This run uses the ASAP7 PDK with modified .lib files. The gates' delay, capacitance and power values were changed, so the results differ from those of the original ASAP7. The other PDK files (.lef, .gds, wire RC) are unchanged.

$ cat src/rtl/muacm_wb_fifo.sv
// muACM Wishbone bridge: CPU DATA/CSR access to a TX byte FIFO (toward host) and an RX byte FIFO (from host).
// Optional interrupt output is built in when MUACM_WB_FIFO_IRQ_EN is defined.
module muacm_wb_fifo #(
    parameter int TX_DEPTH_LOG2 = 5,
    parameter int RX_DEPTH_LOG2 = 5
) (
    input  logic        clk,
    input  logic        rst,
    input  logic [3:0]  wb_addr,
    input  logic [31:0] wb_wdata,
    output logic [31:0] wb_rdata,
    input  logic        wb_we,
    input  logic        wb_cyc,
    output logic        wb_ack,
    output logic [7:0]  tx_data,
    output logic        tx_last,
    output logic        tx_valid,
    input  logic        tx_ready,
    input  logic [7:0]  rx_data,
    input  logic        rx_last,
    input  logic        rx_valid,
    output logic        rx_ready
`ifdef MUACM_WB_FIFO_IRQ_EN
    ,
    output logic        irq
`endif
);
    localparam int TX_DEPTH = 2 ** TX_DEPTH_LOG2;
    localparam int RX_DEPTH = 2 ** RX_DEPTH_LOG2;
    localparam logic [TX_DEPTH_LOG2-1:0] TX_PTR_INC = (TX_DEPTH_LOG2)'(1);
    localparam logic [RX_DEPTH_LOG2-1:0] RX_PTR_INC = (RX_DEPTH_LOG2)'(1);

    logic [8:0]               tx_mem [TX_DEPTH];
    logic [8:0]               rx_mem [RX_DEPTH];
    logic [TX_DEPTH_LOG2-1:0] tx_wp, tx_rp;
    logic [RX_DEPTH_LOG2-1:0] rx_wp, rx_rp;
    logic [TX_DEPTH_LOG2:0]   tx_level;
    logic [RX_DEPTH_LOG2:0]   rx_level;
    logic                     tx_full, tx_empty, rx_full, rx_empty;
    logic                     tx_push, tx_pop, tx_flush;
    logic                     rx_push, rx_pop, rx_flush;
    logic                     tx_ovf, rx_pop_pend;
    logic                     bus_rd_start, data_wr, csr_wr;
    logic [1:0]               irq_en_rd;
    logic [31:0]              csr_val, rd_val;
    logic                     unused_bits;

    assign unused_bits = ^{wb_addr[3:2], wb_wdata};

    // Level MSB is set only at exactly 2**N entries.
    assign tx_full  = tx_level[TX_DEPTH_LOG2];
    assign tx_empty = (tx_level == '0);
    assign rx_full  = rx_level[RX_DEPTH_LOG2];
    assign rx_empty = (rx_level == '0);

    assign bus_rd_start = wb_cyc & ~wb_ack & ~wb_we;
    assign data_wr      = wb_ack & wb_we & (wb_addr[1:0] == 2'd0);
    assign csr_wr       = wb_ack & wb_we & (wb_addr[1:0] == 2'd1);

    assign tx_valid = ~tx_empty;
    assign {tx_last, tx_data} = tx_empty ? 9'd0 : tx_mem[tx_rp];
    assign tx_push  = data_wr & ~tx_full;
    assign tx_pop   = tx_valid & tx_ready;
    assign tx_flush = csr_wr & wb_wdata[21];

    assign rx_ready = ~rx_full;
    assign rx_push  = rx_valid & rx_ready;
    assign rx_pop   = wb_ack & rx_pop_pend;
    assign rx_flush = csr_wr & wb_wdata[22];

    assign csr_val = {6'b0, irq_en_rd, 3'b0, tx_ovf, rx_empty, rx_full, tx_empty, tx_full,
                      8'(tx_level), 8'(rx_level)};

    always_comb begin
        rd_val = '0;
        case (wb_addr[1:0])
            2'd0:    rd_val = rx_empty ? 32'h8000_0000 : {23'b0, rx_mem[rx_rp]};
            2'd1:    rd_val = csr_val;
            default: rd_val = '0;
        endcase
    end

    // Read data is captured with the ack; the RX pop it implies is deferred to the ack cycle.
    always_ff @(posedge clk) begin
        if (rst) begin
            wb_ack      <= 1'b0;
            wb_rdata    <= '0;
            rx_pop_pend <= 1'b0;
        end else begin
            wb_ack      <= wb_cyc & ~wb_ack;
            wb_rdata    <= bus_rd_start ? rd_val : '0;
            rx_pop_pend <= bus_rd_start & (wb_addr[1:0] == 2'd0) & ~rx_empty;
        end
    end

    always_ff @(posedge clk) begin
        if (tx_push)
            tx_mem[tx_wp] <= wb_wdata[8:0];
        if (rx_push & ~rx_flush)
            rx_mem[rx_wp] <= {rx_last, rx_data};
    end

    always_ff @(posedge clk) begin
        if (rst) begin
            tx_wp    <= '0;
            tx_rp    <= '0;
            tx_level <= '0;
        end else if (tx_flush) begin
            tx_rp    <= tx_wp;
            tx_level <= '0;
        end else begin
            if (tx_push)
                tx_wp <= tx_wp + TX_PTR_INC;
            if (tx_pop)
                tx_rp <= tx_rp + TX_PTR_INC;
            tx_level <= tx_level + (TX_DEPTH_LOG2 + 1)'(tx_push) - (TX_DEPTH_LOG2 + 1)'(tx_pop);
        end
    end

    always_ff @(posedge clk) begin
        if (rst) begin
            rx_wp    <= '0;
            rx_rp    <= '0;
            rx_level <= '0;
        end else if (rx_flush) begin
            rx_rp    <= rx_wp;
            rx_level <= '0;
        end else begin
            if (rx_push)
                rx_wp <= rx_wp + RX_PTR_INC;
            if (rx_pop)
                rx_rp <= rx_rp + RX_PTR_INC;
            rx_level <= rx_level + (RX_DEPTH_LOG2 + 1)'(rx_push) - (RX_DEPTH_LOG2 + 1)'(rx_pop);
        end
    end

    always_ff @(posedge clk) begin
        if (rst)
            tx_ovf <= 1'b0;
        else if (data_wr & tx_full)
            tx_ovf <= 1'b1;
        else if (csr_wr & wb_wdata[20])
            tx_ovf <= 1'b0;
    end

`ifdef MUACM_WB_FIFO_IRQ_EN
    logic [1:0] irq_en;

    always_ff @(posedge clk) begin
        if (rst) begin
            irq_en <= 2'b00;
            irq    <= 1'b0;
        end else begin
            if (csr_wr)
                irq_en <= wb_wdata[25:24];
            irq <= (irq_en[0] & ~rx_empty) | (irq_en[1] & tx_empty);
        end
    end

    assign irq_en_rd = irq_en;
`else
    assign irq_en_rd = 2'b00;
`endif

endmodule
$ cat config.mk
export PLATFORM = asap7
export DESIGN_NAME = muacm_wb_fifo
export DESIGN_NICKNAME = d
export VERILOG_FILES = /design/src/rtl/muacm_wb_fifo.sv
export SDC_FILE = /design/constraint.sdc
export NUM_CORES = 1
export LEC_CHECK = 0
export BUFFER_PORTS_ARGS = -buffer_cell BUFx3_ASAP7_75t_R
export CORE_ASPECT_RATIO = 1.5
export CORE_UTILIZATION = 30
export CORNER = TC
export CTS_BUF_LIST = BUFx8_ASAP7_75t_R
export DETAILED_ROUTE_END_ITERATION = 8
export HOLD_SLACK_MARGIN = 2.0
export PLACE_DENSITY = 0.57
export SYNTH_ARGS = -nofsm -noshare
export SYNTH_HDL_FRONTEND = slang
export SYNTH_SLANG_ARGS = --single-unit
export TC_NLDM_LIB_FILES = /design/modified/asap7sc7p5t_AO_RVT_TT_nldm_211120.lib /design/modified/asap7sc7p5t_INVBUF_RVT_TT_nldm_220122.lib /design/modified/asap7sc7p5t_OA_RVT_TT_nldm_211120.lib /design/modified/asap7sc7p5t_SIMPLE_RVT_TT_nldm_211120.lib /design/modified/asap7sc7p5t_SEQ_RVT_TT_nldm_220123.lib
$ cat constraint.sdc
# times in ps, capacitances in fF
create_clock -name clk -period 640 [get_ports clk]
set_input_delay 32 -clock clk [delete_from_list [all_inputs] [get_ports clk]]
set_output_delay 32 -clock clk [all_outputs]
set_load 1 [all_outputs]
$ cat asap7_excerpts/config.mk
# From asap7/config.mk (excerpt)
# A value set with ?= is a default, which the design's own settings replace.
export DONT_USE_CELLS          = *x1p*_ASAP7* *xp*_ASAP7*
export DONT_USE_CELLS          += SDF* ICG*
export IO_PLACER_H             ?= M4
export IO_PLACER_V             ?= M5
export PLACE_DENSITY ?= 0.60
export MIN_ROUTING_LAYER       ?= M2
export MIN_CLK_ROUTING_LAYER   ?= M4
export MAX_ROUTING_LAYER       ?= M7
$ cat asap7_excerpts/tech.lef
# From asap7/lef/asap7_tech_1x_201209.lef (excerpt)
LAYER M1
  TYPE ROUTING ;
  DIRECTION VERTICAL ;
  PITCH 0.036 ;
  WIDTH 0.018 ;
END M1
LAYER M2
  TYPE ROUTING ;
  DIRECTION HORIZONTAL ;
  WIDTH 0.018 ;
  PITCH 0.045 0.036 ;
END M2
LAYER M3
  TYPE ROUTING ;
  DIRECTION VERTICAL ;
  PITCH 0.036 ;
  WIDTH 0.018 ;
END M3
LAYER M4
  TYPE ROUTING ;
  DIRECTION HORIZONTAL ;
  PITCH 0.048 ;
  WIDTH 0.024 ;
END M4
LAYER M5
  TYPE ROUTING ;
  DIRECTION VERTICAL ;
  PITCH 0.048 ;
  WIDTH 0.024 ;
END M5
LAYER M6
  TYPE ROUTING ;
  DIRECTION HORIZONTAL ;
  PITCH 0.064 ;
  WIDTH 0.032 ;
END M6
LAYER M7
  TYPE ROUTING ;
  DIRECTION VERTICAL ;
  PITCH 0.064 ;
  WIDTH 0.032 ;
  TYPE ROUTING ;
  DIRECTION VERTICAL ;
END M7
# From asap7/lef/asap7sc7p5t_28_R_1x_220121a.lef (excerpt)
SITE asap7sc7p5t
  CLASS CORE ;
  SIZE 0.054 BY 0.270 ;
END asap7sc7p5t
$ cat asap7_excerpts/setRC.tcl
# From asap7/setRC.tcl (excerpt)
# Resistance in kohm and capacitance in fF, per um of wire. Final timing uses extracted values instead.
set_layer_rc -layer M2 -resistance 4.62311E-02 -capacitance 1.84542E-01
set_layer_rc -layer M3 -resistance 3.63251E-02 -capacitance 1.53955E-01
set_layer_rc -layer M4 -resistance 2.03083E-02 -capacitance 1.89434E-01
set_layer_rc -layer M5 -resistance 1.93005E-02 -capacitance 1.71593E-01
set_layer_rc -layer M6 -resistance 1.18619E-02 -capacitance 1.76146E-01
set_layer_rc -layer M7 -resistance 1.25311E-02 -capacitance 1.47030E-01
set_wire_rc -signal -resistance 3.23151E-02 -capacitance 1.73323E-01
set_wire_rc -clock -resistance 5.13971E-02 -capacitance 1.44549E-01
$ cat asap7_excerpts/modified/cells.lib
/* Modified .lib (not the original ASAP7 values) */
/* Excerpt of the modified library that the flow read. Cells: for some kinds of gate, the type with
   the most total area after synthesis of run 1. Some cells of the worst setup path after synthesis
   of run 1 are included. Some of that path's arcs have their delay table, with only the index
   points near the path's slews and loads. Where several tables fit an arc's edges, the slowest sets
   its delay; tables that set no delay on this path are left out. The other tables are samples, cut
   to their first index points. Units and nominal conditions, the same in each file, are given once.
   Other cells, attributes and tables are omitted. */
/* /design/modified/asap7sc7p5t_AO_RVT_TT_nldm_211120.lib (modified) */
library (asap7sc7p5t_AO_RVT_TT_nldm_211120) {
  delay_model : table_lookup;
  capacitive_load_unit (1,ff);
  leakage_power_unit : "1pW";
  time_unit : "1ps";
  voltage_unit : "1V";
  nom_voltage : 0.7;
  lu_table_template (delay_template_7x7_x1) {
    variable_1 : input_net_transition;
    variable_2 : total_output_net_capacitance;
  }
  cell (AO21x1_ASAP7_75t_R) {
    area : 0.08748;
    leakage_power () {
      value : 141.96;
    }
    pin (Y) {
      direction : output;
      function : "(A1 * A2) + (B)";
      timing () {
        related_pin : "B";
        timing_sense : positive_unate;
        timing_type : combinational;
        when : "(!A1 * A2)";
        cell_fall (delay_template_7x7_x1) {
          index_1 ("10, 20");
          index_2 ("0.72, 1.44");
          values ( \
            "27.1318, 30.8852", \
            "30.2794, 34.0078" \
          );
        }
      }
    }
    pin (A1) {
      direction : input;
      capacitance : 0.539344;
    }
    pin (A2) {
      direction : input;
      capacitance : 0.552919;
    }
    pin (B) {
      direction : input;
      capacitance : 0.553615;
    }
  }
}
/* /design/modified/asap7sc7p5t_INVBUF_RVT_TT_nldm_220122.lib (modified) */
library (asap7sc7p5t_INVBUF_RVT_TT_nldm_211120) {
  lu_table_template (delay_template_7x7_x1) {
    variable_1 : input_net_transition;
    variable_2 : total_output_net_capacitance;
  }
  cell (BUFx2_ASAP7_75t_R) {
    area : 0.0729;
    leakage_power () {
      value : 126.876;
    }
    pin (Y) {
      direction : output;
      function : "A";
      timing () {
        related_pin : "A";
        timing_sense : positive_unate;
        timing_type : combinational;
        cell_rise (delay_template_7x7_x1) {
          index_1 ("10, 20");
          index_2 ("2.88, 5.76, 11.52");
          values ( \
            "33.1127, 42.2875, 59.4337", \
            "38.0174, 46.9873, 64.1295" \
          );
        }
      }
    }
    pin (A) {
      direction : input;
      capacitance : 0.571679;
    }
  }
  cell (INVx1_ASAP7_75t_R) {
    area : 0.04374;
    leakage_power () {
      value : 53.2052;
    }
    pin (Y) {
      direction : output;
      function : "!A";
      timing () {
        related_pin : "A";
        timing_sense : negative_unate;
        timing_type : combinational;
        cell_fall (delay_template_7x7_x1) {
          index_1 ("10, 20");
          index_2 ("0.72, 1.44");
          values ( \
            "9.64128, 12.6995", \
            "12.6326, 16.7179" \
          );
        }
      }
    }
    pin (A) {
      direction : input;
      capacitance : 0.650924;
    }
  }
}
/* /design/modified/asap7sc7p5t_OA_RVT_TT_nldm_211120.lib (modified) */
library (asap7sc7p5t_OA_RVT_TT_nldm_211120) {
  lu_table_template (delay_template_7x7_x1) {
    variable_1 : input_net_transition;
    variable_2 : total_output_net_capacitance;
  }
  power_lut_template (power_template_7x7_x1) {
    variable_1 : input_transition_time;
    variable_2 : total_output_net_capacitance;
  }
  cell (OA21x2_ASAP7_75t_R) {
    area : 0.10206;
    leakage_power () {
      value : 190.27;
    }
    pin (Y) {
      direction : output;
      function : "(A1 * B) + (A2 * B)";
      timing () {
        related_pin : "A1";
        timing_sense : positive_unate;
        timing_type : combinational;
        cell_rise (delay_template_7x7_x1) {
          index_1 ("5, 10, 20");
          index_2 ("1.44, 2.88");
          values ( \
            "25.6626, 30.1495", \
            "27.513, 31.9968", \
            "31.5404, 35.9562" \
          );
        }
      }
      internal_power () {
        related_pin : "B";
        when : "(!A1 * A2)";
        rise_power (power_template_7x7_x1) {
          index_1 ("5, 10");
          index_2 ("1.44, 2.88, 5.76");
          values ( \
            "0.14932, 0.156536, 0.163857", \
            "0.146137, 0.153135, 0.160643" \
          );
        }
      }
    }
    pin (A1) {
      direction : input;
      capacitance : 0.499216;
    }
    pin (A2) {
      direction : input;
      capacitance : 0.526402;
    }
    pin (B) {
      direction : input;
      capacitance : 0.515389;
    }
  }
}
/* /design/modified/asap7sc7p5t_SIMPLE_RVT_TT_nldm_211120.lib (modified) */
library (asap7sc7p5t_SIMPLE_RVT_TT_nldm_211120) {
  lu_table_template (delay_template_7x7_x1) {
    variable_1 : input_net_transition;
    variable_2 : total_output_net_capacitance;
  }
  power_lut_template (power_template_7x7_x1) {
    variable_1 : input_transition_time;
    variable_2 : total_output_net_capacitance;
  }
  cell (AND2x2_ASAP7_75t_R) {
    area : 0.08748;
    pin (Y) {
      direction : output;
      function : "(A * B)";
      timing () {
        related_pin : "B";
        timing_sense : positive_unate;
        timing_type : combinational;
        cell_rise (delay_template_7x7_x1) {
          index_1 ("5, 10, 20");
          index_2 ("1.44, 2.88");
          values ( \
            "24.622, 29.2096", \
            "26.7233, 31.3022", \
            "30.5944, 35.1395" \
          );
        }
      }
    }
    pin (A) {
      direction : input;
      capacitance : 0.372161;
    }
    pin (B) {
      direction : input;
      capacitance : 0.405268;
    }
  }
  cell (AND3x1_ASAP7_75t_R) {
    area : 0.08748;
    leakage_power () {
      value : 102.775;
    }
    pin (Y) {
      direction : output;
      function : "(A * B * C)";
    }
    pin (A) {
      direction : input;
      capacitance : 0.454111;
    }
    pin (B) {
      direction : input;
      capacitance : 0.425822;
    }
    pin (C) {
      direction : input;
      capacitance : 0.425263;
    }
  }
  cell (FAx1_ASAP7_75t_R) {
    area : 0.20412;
    leakage_power () {
      value : 220.677;
    }
    pin (CON) {
      direction : output;
      function : "(!A * !B) + (!A * !CI) + (!B * !CI)";
      timing () {
        related_pin : "B";
        timing_sense : negative_unate;
        timing_type : combinational;
        when : "(!A * CI)";
        cell_rise (delay_template_7x7_x1) {
          index_1 ("10, 20");
          index_2 ("0.72, 1.44, 2.88, 5.76");
          values ( \
            "33.9297, 42.9112, 60.4991, 95.1143", \
            "38.7636, 47.8296, 65.4278, 100.218" \
          );
        }
      }
    }
    pin (SN) {
      direction : output;
      function : "(A * B * !CI) + (A * !B * CI) + (!A * B * CI) + (!A * !B * !CI)";
    }
    pin (A) {
      direction : input;
      capacitance : 1.46157;
    }
    pin (B) {
      direction : input;
      capacitance : 1.59737;
    }
    pin (CI) {
      direction : input;
      capacitance : 1.19557;
    }
  }
  cell (NAND2x1_ASAP7_75t_R) {
    area : 0.08748;
    leakage_power () {
      value : 115.869;
    }
    pin (Y) {
      direction : output;
      function : "(!A) + (!B)";
      timing () {
        related_pin : "A";
        timing_sense : negative_unate;
        timing_type : combinational;
        cell_rise (delay_template_7x7_x1) {
          index_1 ("5, 10, 20");
          index_2 ("0.72, 1.44");
          values ( \
            "11.2073, 14.4086", \
            "13.0599, 16.3663", \
            "17.0108, 20.2549" \
          );
        }
      }
      internal_power () {
        related_pin : "B";
        rise_power (power_template_7x7_x1) {
          index_1 ("5, 10");
          index_2 ("0.72, 1.44, 2.88");
          values ( \
            "0.139604, 0.145158, 0.149656", \
            "0.134112, 0.138463, 0.143496" \
          );
        }
      }
    }
    pin (A) {
      direction : input;
      capacitance : 0.802048;
    }
    pin (B) {
      direction : input;
      capacitance : 0.802168;
    }
  }
  cell (NOR2x1_ASAP7_75t_R) {
    area : 0.08748;
    leakage_power () {
      value : 100.937;
    }
    pin (Y) {
      direction : output;
      function : "(!A * !B)";
      timing () {
        related_pin : "A";
        timing_sense : negative_unate;
        timing_type : combinational;
        cell_rise (delay_template_7x7_x1) {
          index_1 ("5, 10, 20");
          index_2 ("0.72, 1.44, 2.88");
          values ( \
            "9.68598, 12.614, 18.3823", \
            "11.2552, 14.2064, 20.0046", \
            "13.7466, 17.0305, 22.8599" \
          );
        }
      }
    }
    pin (A) {
      direction : input;
      capacitance : 0.821115;
    }
    pin (B) {
      direction : input;
      capacitance : 0.834088;
    }
  }
  cell (OR3x1_ASAP7_75t_R) {
    area : 0.08748;
    leakage_power () {
      value : 110.641;
    }
    pin (Y) {
      direction : output;
      function : "(A) + (B) + (C)";
    }
    pin (A) {
      direction : input;
      capacitance : 0.63883;
    }
    pin (B) {
      direction : input;
      capacitance : 0.597307;
    }
    pin (C) {
      direction : input;
      capacitance : 0.597616;
    }
  }
  cell (OR4x1_ASAP7_75t_R) {
    area : 0.10206;
    pin (Y) {
      direction : output;
      function : "(A) + (B) + (C) + (D)";
      timing () {
        related_pin : "D";
        timing_sense : positive_unate;
        timing_type : combinational;
        cell_rise (delay_template_7x7_x1) {
          index_1 ("40, 80, 160, 320");
          index_2 ("0.72, 1.44");
          values ( \
            "37.6617, 42.4959", \
            "47.5157, 52.4385", \
            "60.3888, 65.5518", \
            "75.8966, 81.6328" \
          );
        }
      }
    }
    pin (A) {
      direction : input;
      capacitance : 0.643869;
    }
    pin (B) {
      direction : input;
      capacitance : 0.596003;
    }
    pin (C) {
      direction : input;
      capacitance : 0.591599;
    }
    pin (D) {
      direction : input;
      capacitance : 0.612611;
    }
  }
  cell (TIELOx1_ASAP7_75t_R) {
    area : 0.04374;
    leakage_power () {
      value : 1.78804;
    }
    pin (L) {
      direction : output;
      function : "0";
    }
  }
  cell (XNOR2x2_ASAP7_75t_R) {
    area : 0.16038;
    leakage_power () {
      value : 231.806;
    }
    pin (Y) {
      direction : output;
      function : "(A * B) + (!A * !B)";
      timing () {
        related_pin : "B";
        timing_sense : negative_unate;
        timing_type : combinational;
        when : "!A";
        cell_rise (delay_template_7x7_x1) {
          index_1 ("5, 10, 20");
          index_2 ("1.44, 2.88, 5.76");
          values ( \
            "38.0712, 42.5296, 50.6386", \
            "40.1455, 44.574, 52.6847", \
            "44.175, 48.637, 56.7495" \
          );
        }
      }
    }
    pin (A) {
      direction : input;
      capacitance : 0.924022;
    }
    pin (B) {
      direction : input;
      capacitance : 0.893331;
    }
  }
}
/* /design/modified/asap7sc7p5t_SEQ_RVT_TT_nldm_220123.lib (modified) */
library (asap7sc7p5t_SEQ_RVT_TT_nldm_220123) {
  lu_table_template (delay_template_7x7) {
    variable_1 : input_net_transition;
    variable_2 : total_output_net_capacitance;
  }
  power_lut_template (passive_power_template_7x1) {
    variable_1 : input_transition_time;
  }
  cell (DFFHQNx1_ASAP7_75t_R) {
    area : 0.2916;
    leakage_power () {
      value : 202.169;
    }
    pin (QN) {
      direction : output;
      function : "IQN";
      timing () {
        related_pin : "CLK";
        timing_sense : non_unate;
        timing_type : rising_edge;
        cell_rise (delay_template_7x7) {
          index_1 ("5, 10");
          index_2 ("2.88, 5.76, 11.52, 23.04");
          values ( \
            "58.501, 71.5425, 94.7045, 139.443", \
            "60.1992, 73.2389, 96.401, 141.136" \
          );
        }
      }
    }
    pin (CLK) {
      direction : input;
      capacitance : 0.465241;
      internal_power () {
        when : "(!D * !QN)";
        fall_power (passive_power_template_7x1) {
          index_1 ("5, 10");
          values ( \
            "0.384471, 0.382171" \
          );
        }
      }
    }
    pin (D) {
      direction : input;
      capacitance : 0.547646;
    }
    ff (IQN,IQNN) {
      clocked_on : "CLK";
      next_state : "!D";
    }
  }
}
# results with the modified .lib
## Word level (Yosys, flattened, before mapping)

Memory sizes are Yosys's and may differ from the RTL's. A register that Yosys moved wholly into a read port is not among the register bits.
Cells that the tools add are included.

| word-level totals | value |
|---|---|
| input port bits | 51 |
| bits in registers | 67 |
| output and inout bits | 44 |
| memories | 2 |
| RAM bits | 576 |
| word-level logic and storage cells | 74 |

Memories:

| memory | depth | bits a word | read ports | clocked after Yosys merged registers in | write ports | line | source |
|---|---|---|---|---|---|---|---|
| rx_mem | 32 | 9 | 1 | 1 | 1 | 34 | `logic [8:0] rx_mem [RX_DEPTH];` |
| tx_mem | 32 | 9 | 1 | 1 | 1 | 33 | `logic [8:0] tx_mem [TX_DEPTH];` |

| cells by class | value |
|---|---|
| bitwise gates (word level) | 25 |
| muxes and demuxes | 17 |
| eq/ne operators | 1 |
| add/sub/neg operators | 8 |
| reductions and logical operators | 11 |

Operators with widths:

| operator | number |
|---|---|
| $pmux W32 S2 | 1 |
| $mux W5 | 8 |
| $mux W32 | 1 |
| $add A5 B1 Y5 const B | 4 |
| $and A1 B1 Y1 | 16 |
| $add A6 B1 Y6 | 2 |
| $logic_not A6 Y1 | 2 |
| $sub A6 B1 Y6 | 2 |
| $mux W9 | 1 |
| $not A1 Y1 | 9 |
| $mux W1 | 6 |
| $reduce_bool A2 Y1 | 3 |
| $reduce_or A2 Y1 | 3 |
| $reduce_and A2 Y1 | 2 |
| $eq A2 B1 Y1 const B | 1 |
| $logic_not A2 Y1 | 1 |

## Depth between registers and ports, before layout

Gate-level depths: netlist of run 1.

| depth | value |
|---|---|
| word-level depth | 7 |
| gate-level depth with buffers | 11 |
| depth with buffers taken out | 10 |

## Worst setup path before layout of run 1

No wires, ideal clock.

| path | value |
|---|---|
| kind | register to register |
| start | reg tx_level[1] |
| end | reg tx_level[4] |
| setup time | 19.7 ps |
| arrival time | 492.4 ps |
| buffers on the path | 1 |
| stages on the path, launching flop included | 12 |
| slack | 128.0 ps |
| data required time | 620.3 ps |
| period minus slack after synthesis | 512.0 ps |
| path through | DFFHQNx1 -> AND4x1 -> AO21x1 -> BUFx2 -> XNOR2x2 -> AND2x2 -> FAx1 -> OR4x1 -> INVx1 -> AO21x1 -> XNOR2x2 -> AND2x2 |

| between the ends | value |
|---|---|
| longest elaborated chain between the ends | 4 |
| elaborated cells on any way between the ends | 5 |
| those cells by class | add/sub: 2; bitwise: 2; reduce/logical: 1 |

RTL lines:

| element | line | source |
|---|---|---|
| from (decl) | 37 | `logic [TX_DEPTH_LOG2:0] tx_level;` |
| from (signal assigned) | 116 | `tx_level <= tx_level + (TX_DEPTH_LOG2 + 1)'(tx_push) - (TX_DEPTH_LOG2 + 1)'(tx_pop);` |
| parallel branches: the longest is 3 deep, another holds $add A6 B1 Y6 | n/a |  |
| $sub A6 B1 Y6 * | 116 |  |

Every way passes the cells marked *.
A chain may end at the register's enable or synchronous reset.

## Cells and area after synthesis of run 1, for the excerpt's cell types

Instances and area:

| library cell | number | area (um^2) |
|---|---|---|
| DFFHQNx1 | 640 | 186.624 |
| NAND2x1 | 665 | 58.174 |
| OA21x2 | 402 | 41.028 |
| AO21x1 | 290 | 25.369 |
| BUFx2 | 274 | 19.975 |
| NOR2x1 | 192 | 16.796 |
| INVx1 | 317 | 13.866 |
| OR3x1 | 99 | 8.661 |
| AND3x1 | 81 | 7.086 |
| OR4x1 | 49 | 5.001 |
| AND2x2 | 47 | 4.112 |
| XNOR2x2 | 19 | 3.047 |
| FAx1 | 2 | 0.408 |
| TIELOx1 | 1 | 0.044 |
| types not in the excerpt (26) | 449 | 51.701 |
| total | 3,527 | 441.891 |

## Slew, load and delay along the worst setup path after synthesis of run 1

No wires, ideal clock.

| launch | value |
|---|---|
| kind | register to register |
| clock arrival at the launching flip-flop | 0.0 ps |

Arcs:

| library cell | pins | edges | input slew (ps) | fanout | load capacitance (fF) | arc delay (ps) |
|---|---|---|---|---|---|---|
| DFFHQNx1 | CLK -> QN | rise -> rise | 0.0 | 9 | 6.04 | 71.0 |
| AND4x1 | C -> Y | rise -> rise | 61.8 | 4 | 2.55 | 60.7 |
| AO21x1 | A1 -> Y | rise -> rise | 39.4 | 1 | 0.57 | 27.6 |
| BUFx2 | A -> Y | rise -> rise | 12.8 | 8 | 5.54 | 42.9 |
| XNOR2x2 | A -> Y | rise -> fall | 41.7 | 2 | 1.20 | 57.9 |
| AND2x2 | B -> Y | fall -> fall | 15.4 | 1 | 1.60 | 29.3 |
| FAx1 | B -> CON | fall -> rise | 13.5 | 3 | 2.03 | 51.9 |
| OR4x1 | D -> Y | rise -> rise | 92.3 | 1 | 0.65 | 49.0 |
| INVx1 | A -> Y | rise -> fall | 17.5 | 1 | 0.55 | 11.0 |
| AO21x1 | B -> Y | fall -> fall | 11.0 | 1 | 0.79 | 27.8 |
| XNOR2x2 | B -> Y | fall -> rise | 14.6 | 1 | 0.41 | 38.8 |
| AND2x2 | B -> Y | rise -> rise | 11.7 | 1 | 0.55 | 24.6 |

| end of the path | value |
|---|---|
| arrival time | 492.4 ps |
| data required time | 620.3 ps |
| slack | 128.0 ps |

# results with the modified .lib
==> flow_summary.ini, run 1 <==
[status]
status = completed

[yosys]
ys_top_cells_by_count = 665 x NAND2x1, 640 x DFFHQNx1, 402 x OA21x2, 317 x INVx1, 290 x AO21x1
synthTopCellsByArea = DFFHQNx1 42%, NAND2x1 13%, OA21x2 9.3%
synthArstFlopShare = 0
yosysMostFrequentCell = NAND2x1
synthFlopType = DFFHQNx1
ys_seq_area_frac = 0.4223
syn_area_per_cell_sq_um = 0.1253
synth_top_area_share = 0.4223
synth_area_sq_um = 441.9
yosysUniqueCellTypes = 40
netlist_instances = 3527
synth_warnings = 1
yosysTopAreaCell = DFFHQNx1
synth_seq_cells = 640

[cts]
cts_sinks = 640
cts_tree = built
numCtsBuffers = 75
cts_root_buf = BUFx8
clock_path_buffers = 3
htreeDepth = 3
clock_latency_ps = 152
cts.clk_slew.worst_paths_ps = 24

[routing]
ant_nets = 0
avgViaCountPerCell = 7.501
wl_m2_um = 4008
dr_wl_m4_um = 793
drtIter0Drc = 583
route.vias.total = 29730
dr.max_layer_used = M5
routed_wl_um = 10700
avgRoutedWirePerCell_um = 2.700
firstDrtPassIters = 4
drc_errors = 0
dr_wl_m3_um = 5713

[setup_path]
r2r_end = wb_rdata[5]
path_max_fanout = 60
crit_path_start_kind = flip-flop
r2r_cells = 6
critical_path_arrival_ps = 598
timing.reg2reg.setup_slack_ps = 101
crit_type = flip-flop to output port
critPathRequiredTime_ps = 608
crit_path_end_kind = output port
endpoint = tx_data[1]

[global_routing]
grt_overflow = 0
grt_max_degree = 133
grtUsageTotal = 0.07599
grt_pass1_wl_um = 15350
grt_pass1_vias = 25880

[power]
p_comb_frac = 0.239
swShare = 0.3160
power_density_mw_per_mm2 = 5101
clkPwrFrac = 0.388
p_switching_uw = 748.4
p_seq_frac = 0.373
cellLeakagePower_uw = 0.4773
internal_power_uw = 1619
ir_worst_vdd_mv = 1.934

[timing]
clock_skew_ps = 11.46
holdWs_ps = 20.83
tightest_slew_ps = 256.8
max_freq_ghz = 1.586
setup_violations = 0
post-route-period-util = 0.9849
hold_viol_final = 0
period_minus_slack_ps = 630.3
rsz0062_at_grt = yes
finalMaxSlewViolations = 0
final.setup.tns_ps = 0
slew_headroom = 0.1974

[die]
die_area_sq_mm = 0.001634
io_pins = 95
core_sq_mm = 0.001460
die_w_um = 33.34
start_util = 0.3026
num_rows = 173
die_y_um = 49.00

[final_layout]
fin_nets = 3531
area_growth_pct = 5.055
fin_cells = 3963
antenna-diode-count = 0
drive_gt1_frac = 0.3085

[place]
placedCellCount = 3731
port_buffers = 60
place.gp.congestion = 0.5865
hpwlAfterDp_um = 6540

[run]
cap_violations = 0

[hold_path]
hold_path.class = input port to flip-flop
min_from = rst
-- metal layers --
layer  global-route usage  vias up
M1                      -    11560
M2                 0.1655    16760
M3                 0.1719     1243
M4                0.01472      169
M5                0.01291        0
M6                      0        0
M7                      0        -
-- logic make-up (layout without fill, tap and decap cells) --
| logic type | count (synthesis) | count (layout) | share of synthesized area |
|---|---|---|---|
| AND/OR/NAND/NOR | 1204 | 1204 | 0.2424 |
| AO/OA/AOI/OAI | 1010 | 1010 | 0.2353 |
| buffers and inverters | 648 | 640 | 0.09100 |
| flip-flops | 640 | 640 | 0.4223 |
| XOR/XNOR | 22 | 22 | 0.007985 |
| adder cells (fa/ha/maj) | 2 | 2 | 0.0009238 |
| other | 1 | 12 | 0.00009898 |
-- metrics by stage --
| step | cell area (sq um) | setup WS, ps | total power [uW] | utilization |
|---|---|---|---|---|
| 5_1_grt | 464.2 | -4.487 | 2447 | 0.3179 |
| 4_1_cts | 462.9 | 2.007 | 2363 | 0.3170 |
| 6_report | 464.2 | 9.661 | 2368 | 0.3179 |
| 3_5_place_dp | 437.5 | 107.4 | 1429 | 0.2996 |
| 3_3_place_gp | 437.5 | 106.9 | 1427 | 0.2996 |
| 2_1_floorplan | 442.4 | 128.0 | 1355 | - |
-- power by group through the flow --
stage               registers [uW]  logic [uW]  clock network (uW)
global route                   885         590                 971
finish                         882         566                 920
CTS                            880         552                 931
floorplan                      906         449                   0
detailed placement             923         506                   0
global placement               922         505                   0
-- layout by cell type (no fill, tap or decap), types with 47 or more instances in the layout --
cell / netlist / final
NAND2x1: 665 / 665
DFFHQNx1: 640 / 636
OA21x2: 402 / 402
INVx1: 317 / 346
AO21x1: 290 / 290
OA211x2: 270 / 270
NOR2x1: 192 / 192
OR3x1: 99 / 99
BUFx2: 274 / 91
BUFx8: 0 / 90
AND3x1: 81 / 81
BUFx3: 37 / 79
OR4x1: 49 / 49
AND2x2: 47 / 47
-- worst min-delay path by stage --
stage                   end  slack (ps)  cells past startpoint
4_1_cts           flip-flop           4                      5
5_1_grt           flip-flop          10                      5
6_report          flip-flop          21                      5
2_1_floorplan      tx_wp[1]          28                      1
3_3_place_gp   wb_rdata[20]          53                      1
3_5_place_dp   wb_rdata[20]          53                      1
-- sequential cells by signal, indices dropped and copies added, names as in the netlist, named ones only --
signal	flops
rx_level	6
rx_mem	288
rx_pop_pend	1
rx_rp	5
rx_wp	5
tx_level	6
tx_mem	288
tx_ovf	1
tx_rp	5
tx_wp	5
wb_ack	1
wb_rdata	19
-- area by class of cell --
type,count,area [sq um]
Clock buffer,89,15.57
Tap cell,433,12.63
Multi-Input combinational cell,2238,215.0
Clock inverter,40,1.895
Sequential cell,640,186.7
Fill cell,6632,996.2
Timing Repair inverter,1,0.08748
Inverter,319,14.17
Timing Repair Buffer,191,17.63
Tie cell,12,0.5249
-- worst max-delay path, stage by stage (launching register included) --
cell      delay (ps)
DFFHQNx3          86
BUFx6f            45
BUFx12f           43
OA211x2           66
OR3x1             46
AO21x1            40
AO21x1            37
AND4x1            27
BUFx3             30
-- repair_timing --
item / CTS / global route
setup buffers: 6 / 1
resized for setup: 15 / 15
pin swaps: 0 / 1
cloned: 0 / 5
hold endpoints to repair: 620 / 0
setup endpoints to repair: 9 / 9
hold buffers: 91 / 0
Power figures use the tool's default switching activity.
==> run 2: changes to the inputs <==
- BUFFER_PORTS_ARGS: -buffer_cell BUFx3_ASAP7_75t_R -> default
- CORE_MARGIN: default -> 3
- DONT_BUFFER_PORTS: default -> 1
- PLACE_DENSITY: 0.57 -> 0.56
# results with the modified .lib
==> flow_summary.ini, run 2 (same netlist as run 1, synthesis figures left out) <==
[die]
die_y_um = 53.00
die_area_sq_mm = 0.001979
num_rows = 173
core_sq_mm = 0.001460
io_pins = 95
die_w_um = 37.34
start_util = 0.3026

[routing]
dr_wl_m4_um = 849
avgRoutedWirePerCell_um = 2.688
route.vias.total = 29240
dr_wl_m3_um = 5363
firstDrtPassIters = 4
wl_m2_um = 4072
drc_errors = 0
routed_wl_um = 10520
ant_nets = 0
drtIter0Drc = 695
avgViaCountPerCell = 7.472

[cts]
clock_latency_ps = 152
cts_tree = built
clock_path_buffers = 3
cts.clk_slew.worst_paths_ps = 23
htreeDepth = 3
cts_sinks = 640
numCtsBuffers = 76
cts_root_buf = BUFx8

[timing]
setup_slack_ps = 23.13
post-route-period-util = 0.9639
tightest_slew_ps = 254.2
setup_violations = 0
hold_viol_final = 0
finalMaxSlewViolations = 0
period_minus_slack_ps = 616.9
max_freq_ghz = 1.621
rsz0062_at_grt = yes
clock_skew_ps = 12.20
slew_headroom = 0.2057

[final_layout]
final_common_cell = NAND2x1
fin_nets = 3477
drive_gt1_frac = 0.2997
antenna-diode-count = 0
area_growth_pct = 3.979
multi_input_area_sq_um = 215.0
final_cell_mix = 665 x NAND2x1, 636 x DFFHQNx1, 402 x OA21x2, 342 x INVx1, 290 x AO21x1
seqCellArea_sq_um = 186.7
final_util = 0.3146
largestRegisters = rx_mem x288, tx_mem x288, wb_rdata x19
nFillCells = 6695
finish.instance_area_sq_um = 459.5
fin_cells = 3913

[setup_path]
r2r_cells = 7
reg2reg_from = wb_ack
r2r_end = rx_mem[27][4]
timing.reg2reg.setup_slack_ps = 79
path_max_fanout = 51
critical_path_arrival_ps = 585
crit_path_start_kind = flip-flop
crit_type = flip-flop to output port
critPathRequiredTime_ps = 608
crit_path_end_kind = output port

[place]
placed_area_sq_um = 432.8
port_buffers = 0
placedCellCount = 3676
dpl_worst_slack_ps = 103.3
place.gp.congestion = 0.5934
hpwlAfterDp_um = 6704

[power]
p_total_uw = 2357
ir_worst_vdd_mv = 1.857
cellLeakagePower_uw = 0.4702
power_density_mw_per_mm2 = 5131

[hold_path]
hold_depth = 3
min_from = wb_wdata[8]
hold_path.class = input port to flip-flop
hold_end = tx_mem[18][8]

[global_routing]
grt_pass1_vias = 25750
grt_pass1_wl_um = 15330
grtUsageTotal = 0.06187
grt_overflow = 0
grt_max_degree = 146

[run]
cap_violations = 0

[status]
status = completed
## run 2: cell count changes in the layout (fill, tap and decap cells not counted), moves of 2 or more
cell and change:
BUFx10 +2, BUFx12f -3, BUFx2 +8, BUFx3 -54, BUFx6f -4, BUFx8 +5, INVx1 -4, INVx3 +2
## run 2: repair_timing
action / in CTS / in global routing
hold endpoints to repair: 640 / 0
hold buffers: 99 / 0
setup buffers: 4 / 0
endpoints found under the setup margin: 9 / 5
resized for setup: 4 / 5
## run 2: metal layers
| layer | global-route usage | share of wire | up-vias |
|---|---|---|---|
| M5 | 0.01216 | 0.022 | 2 |
| M4 | 0.01706 | 0.081 | 179 |
| M2 | 0.1334 | 0.39 | 16390 |
| M6 | 0 | 0 | 2 |
| M1 | - | - | 11460 |
| M7 | 0 | 0.00019 | - |
| M3 | 0.1349 | 0.51 | 1212 |
## run 2: worst max-delay path: stages, from the launching register on
cell and delay [ps]:
DFFHQNx3 101, BUFx10 74, OA211x2 63, OR3x1 51, AND3x1 32, OR3x1 56
AND3x1 37
## run 2: worst max-delay path by stage
stage / slack, ps / cells past startpoint / startpoint / to
5_1_grt: -3 / 7 / flip-flop / tx_last
3_5_place_dp: 103 / 6 / wb_ack / rx_mem[19][1]
2_1_floorplan: 128 / 11 / tx_level[1] / tx_level[4]
6_report: 23 / 6 / flip-flop / tx_data[7]
4_1_cts: 6 / 6 / flip-flop / tx_last
3_3_place_gp: 107 / 6 / wb_ack / rx_mem[19][8]
## run 2: through the flow
step | TNS (ps) | hold WS, ps
finish | 0 | 18.57
global route | -5.034 | 8.454
CTS | 0 | 3.784
detailed placement | 0 | 33.36
global placement | 0 | 33.32
floorplan | 0 | 28.08
## run 2: cell type report
type,instances,share of cell area
tap,433,0.02748
clock inverter,39,0.004316
timing repair buffer,137,0.02593
clock buffer,95,0.03617
multi-input combinational,2238,0.4680
sequential,640,0.4064
tie,12,0.001142
inverter,319,0.03065
## run 2: where the power goes
part           total [uW]  switching (uW)  internal (uW)  leakage, uW
registers             884            43.1            841        0.121
clock network         959             432            527       0.0226
logic                 515             264            251        0.326
total                2360             739           1620        0.470
==> run 3: changes to the inputs <==
- CORE_UTILIZATION: 30 -> 50
- PLACE_DENSITY: 0.56 -> 0.78
- clock period: 640 -> 650 ps (I/O delays scaled with it)
# results with the modified .lib
==> flow_summary.ini, run 3 (same netlist as run 1, synthesis figures left out) <==
[timing]
tightest_slew_ps = 261.2
final.setup.tns_ps = 0
finalMaxSlewViolations = 0
slew_headroom = 0.1836
period_minus_slack_ps = 615.6
rsz0062_at_grt = no
hold_viol_final = 0
post-route-period-util = 0.9471
clock_skew_ps = 12.24
setup_violations = 0
max_freq_ghz = 1.624

[setup_path]
crit_path_end_kind = output port
critPathRequiredTime_ps = 618
crit_type = flip-flop to output port
crit_path_start_kind = flip-flop
path_max_fanout = 14
critical_path_arrival_ps = 583

[global_routing]
grt_pass1_vias = 25860
grt_max_degree = 103
grt_pass1_wl_um = 13970
grt_overflow = 0
grtUsageTotal = 0.08383

[power]
p_comb_frac = 0.223
internal_power_uw = 1516
ir_worst_vdd_mv = 2.307
p_seq_frac = 0.393
clkPwrFrac = 0.384
cellLeakagePower_uw = 0.4660
power_density_mw_per_mm2 = 4924
swShare = 0.3178
p_switching_uw = 706.6

[status]
status = completed

[cts]
clock_latency_ps = 148
clock_path_buffers = 3
cts_sinks = 640
cts_root_buf = BUFx8
cts_tree = built
htreeDepth = 3
numCtsBuffers = 68
cts.clk_slew.worst_paths_ps = 26

[place]
hpwlAfterDp_um = 5994
port_buffers = 0
place.gp.congestion = 0.6002
placed_area_sq_um = 427.3

[final_layout]
area_growth_pct = 2.181
final_common_cell = NAND2x1
final_cell_mix = 665 x NAND2x1, 636 x DFFHQNx1, 402 x OA21x2, 341 x INVx1, 290 x AO21x1
drive_gt1_frac = 0.2953
finish.instance_area_sq_um = 451.5
largestRegisters = rx_mem x288, tx_mem x288, wb_rdata x19
antenna-diode-count = 0
fin_nets = 3460

[routing]
drtIter0Drc = 781
drc_errors = 0
avgRoutedWirePerCell_um = 2.508
firstDrtPassIters = 4
ant_nets = 0
avgViaCountPerCell = 7.860
routed_wl_um = 9339
route.vias.total = 29260

[die]
die_area_sq_mm = 0.001284
start_util = 0.5075
core_sq_um = 870.7
die_w_um = 30.27
num_rows = 133
die_y_um = 42.41
io_pins = 95

[hold_path]
hold_path.class = input port to flip-flop

[run]
cap_violations = 0
==> run 3: critical path: stages, from the launching register on <==
cell and delay [ps]:
DFFHQNx3 102, BUFx6f 61, INVx1 27, OA211x2 52, OR3x1 46, OA211x2 49
OR3x1 45, OA211x2 49
==> run 3: what timing repair did <==
action,4_1_cts,5_1_grt
gates cloned,0,1
endpoints found under the hold margin,640,0
setup buffers,1,1
setup endpoints to repair,7,9
resized for setup,0,7
hold buffers,98,0
==> run 3: final timing paths <==
| check | startpoint | end | slack [ps] | cells past startpoint |
|---|---|---|---|---|
| worst min register to register | tx_ovf | wb_rdata[20] | 60 | 1 |
| worst max-delay path | flip-flop | tx_data[3] | 34 | 7 |
| worst min-delay path | rst | rx_wp[1] | 14 | 5 |
| worst max register to register | wb_ack | rx_mem[19][7] | 96 | 7 |
==> run 3: layer usage <==
layer	wire, um	global-route usage	up-vias	part of all wire
M1	-	-	11410	-
M2	3218	0.1736	16070	0.34
M3	4880	0.1866	1569	0.52
M4	925	0.02096	201	0.099
M5	288	0.02179	8	0.031
M6	18	0	2	0.0019
M7	8	0.0006871	-	0.00086
==> run 3: final cells by class <==
| class | instances | area, sq um |
|---|---|---|
| sequential | 640 | 186.7 |
| clock buffer | 81 | 14.17 |
| inverter | 319 | 14.08 |
| tap | 266 | 7.757 |
| tie | 12 | 0.5249 |
| timing repair buffer | 128 | 11.28 |
| clock inverter | 39 | 1.983 |
| multi-input combinational | 2238 | 215.0 |
| fill | 4223 | 419.1 |
==> run 3: power by group through the flow <==
| stage | logic [uW] | registers, uW | clock network (uW) |
|---|---|---|---|
| after floorplan | 442 | 892 | 0 |
| after global placement | 437 | 912 | 0 |
| after detailed placement | 440 | 913 | 0 |
| final | 497 | 873 | 854 |
| after global routing | 519 | 876 | 894 |
| after CTS | 478 | 875 | 855 |
==> run 3: per-stage QoR <==
stage	utilization	worst slack (ps)	power, uW	std cells	hold WS [ps]
2_1_floorplan	-	138.0	1334	3538	28.58
3_3_place_gp	0.4908	129.0	1350	3502	32.50
3_5_place_dp	0.4908	121.0	1353	3502	32.97
4_1_cts	0.5177	5.179	2208	3721	5.205
5_1_grt	0.5186	10.00	2289	3723	6.068
6_report	0.5186	34.38	2223	3723	14.23
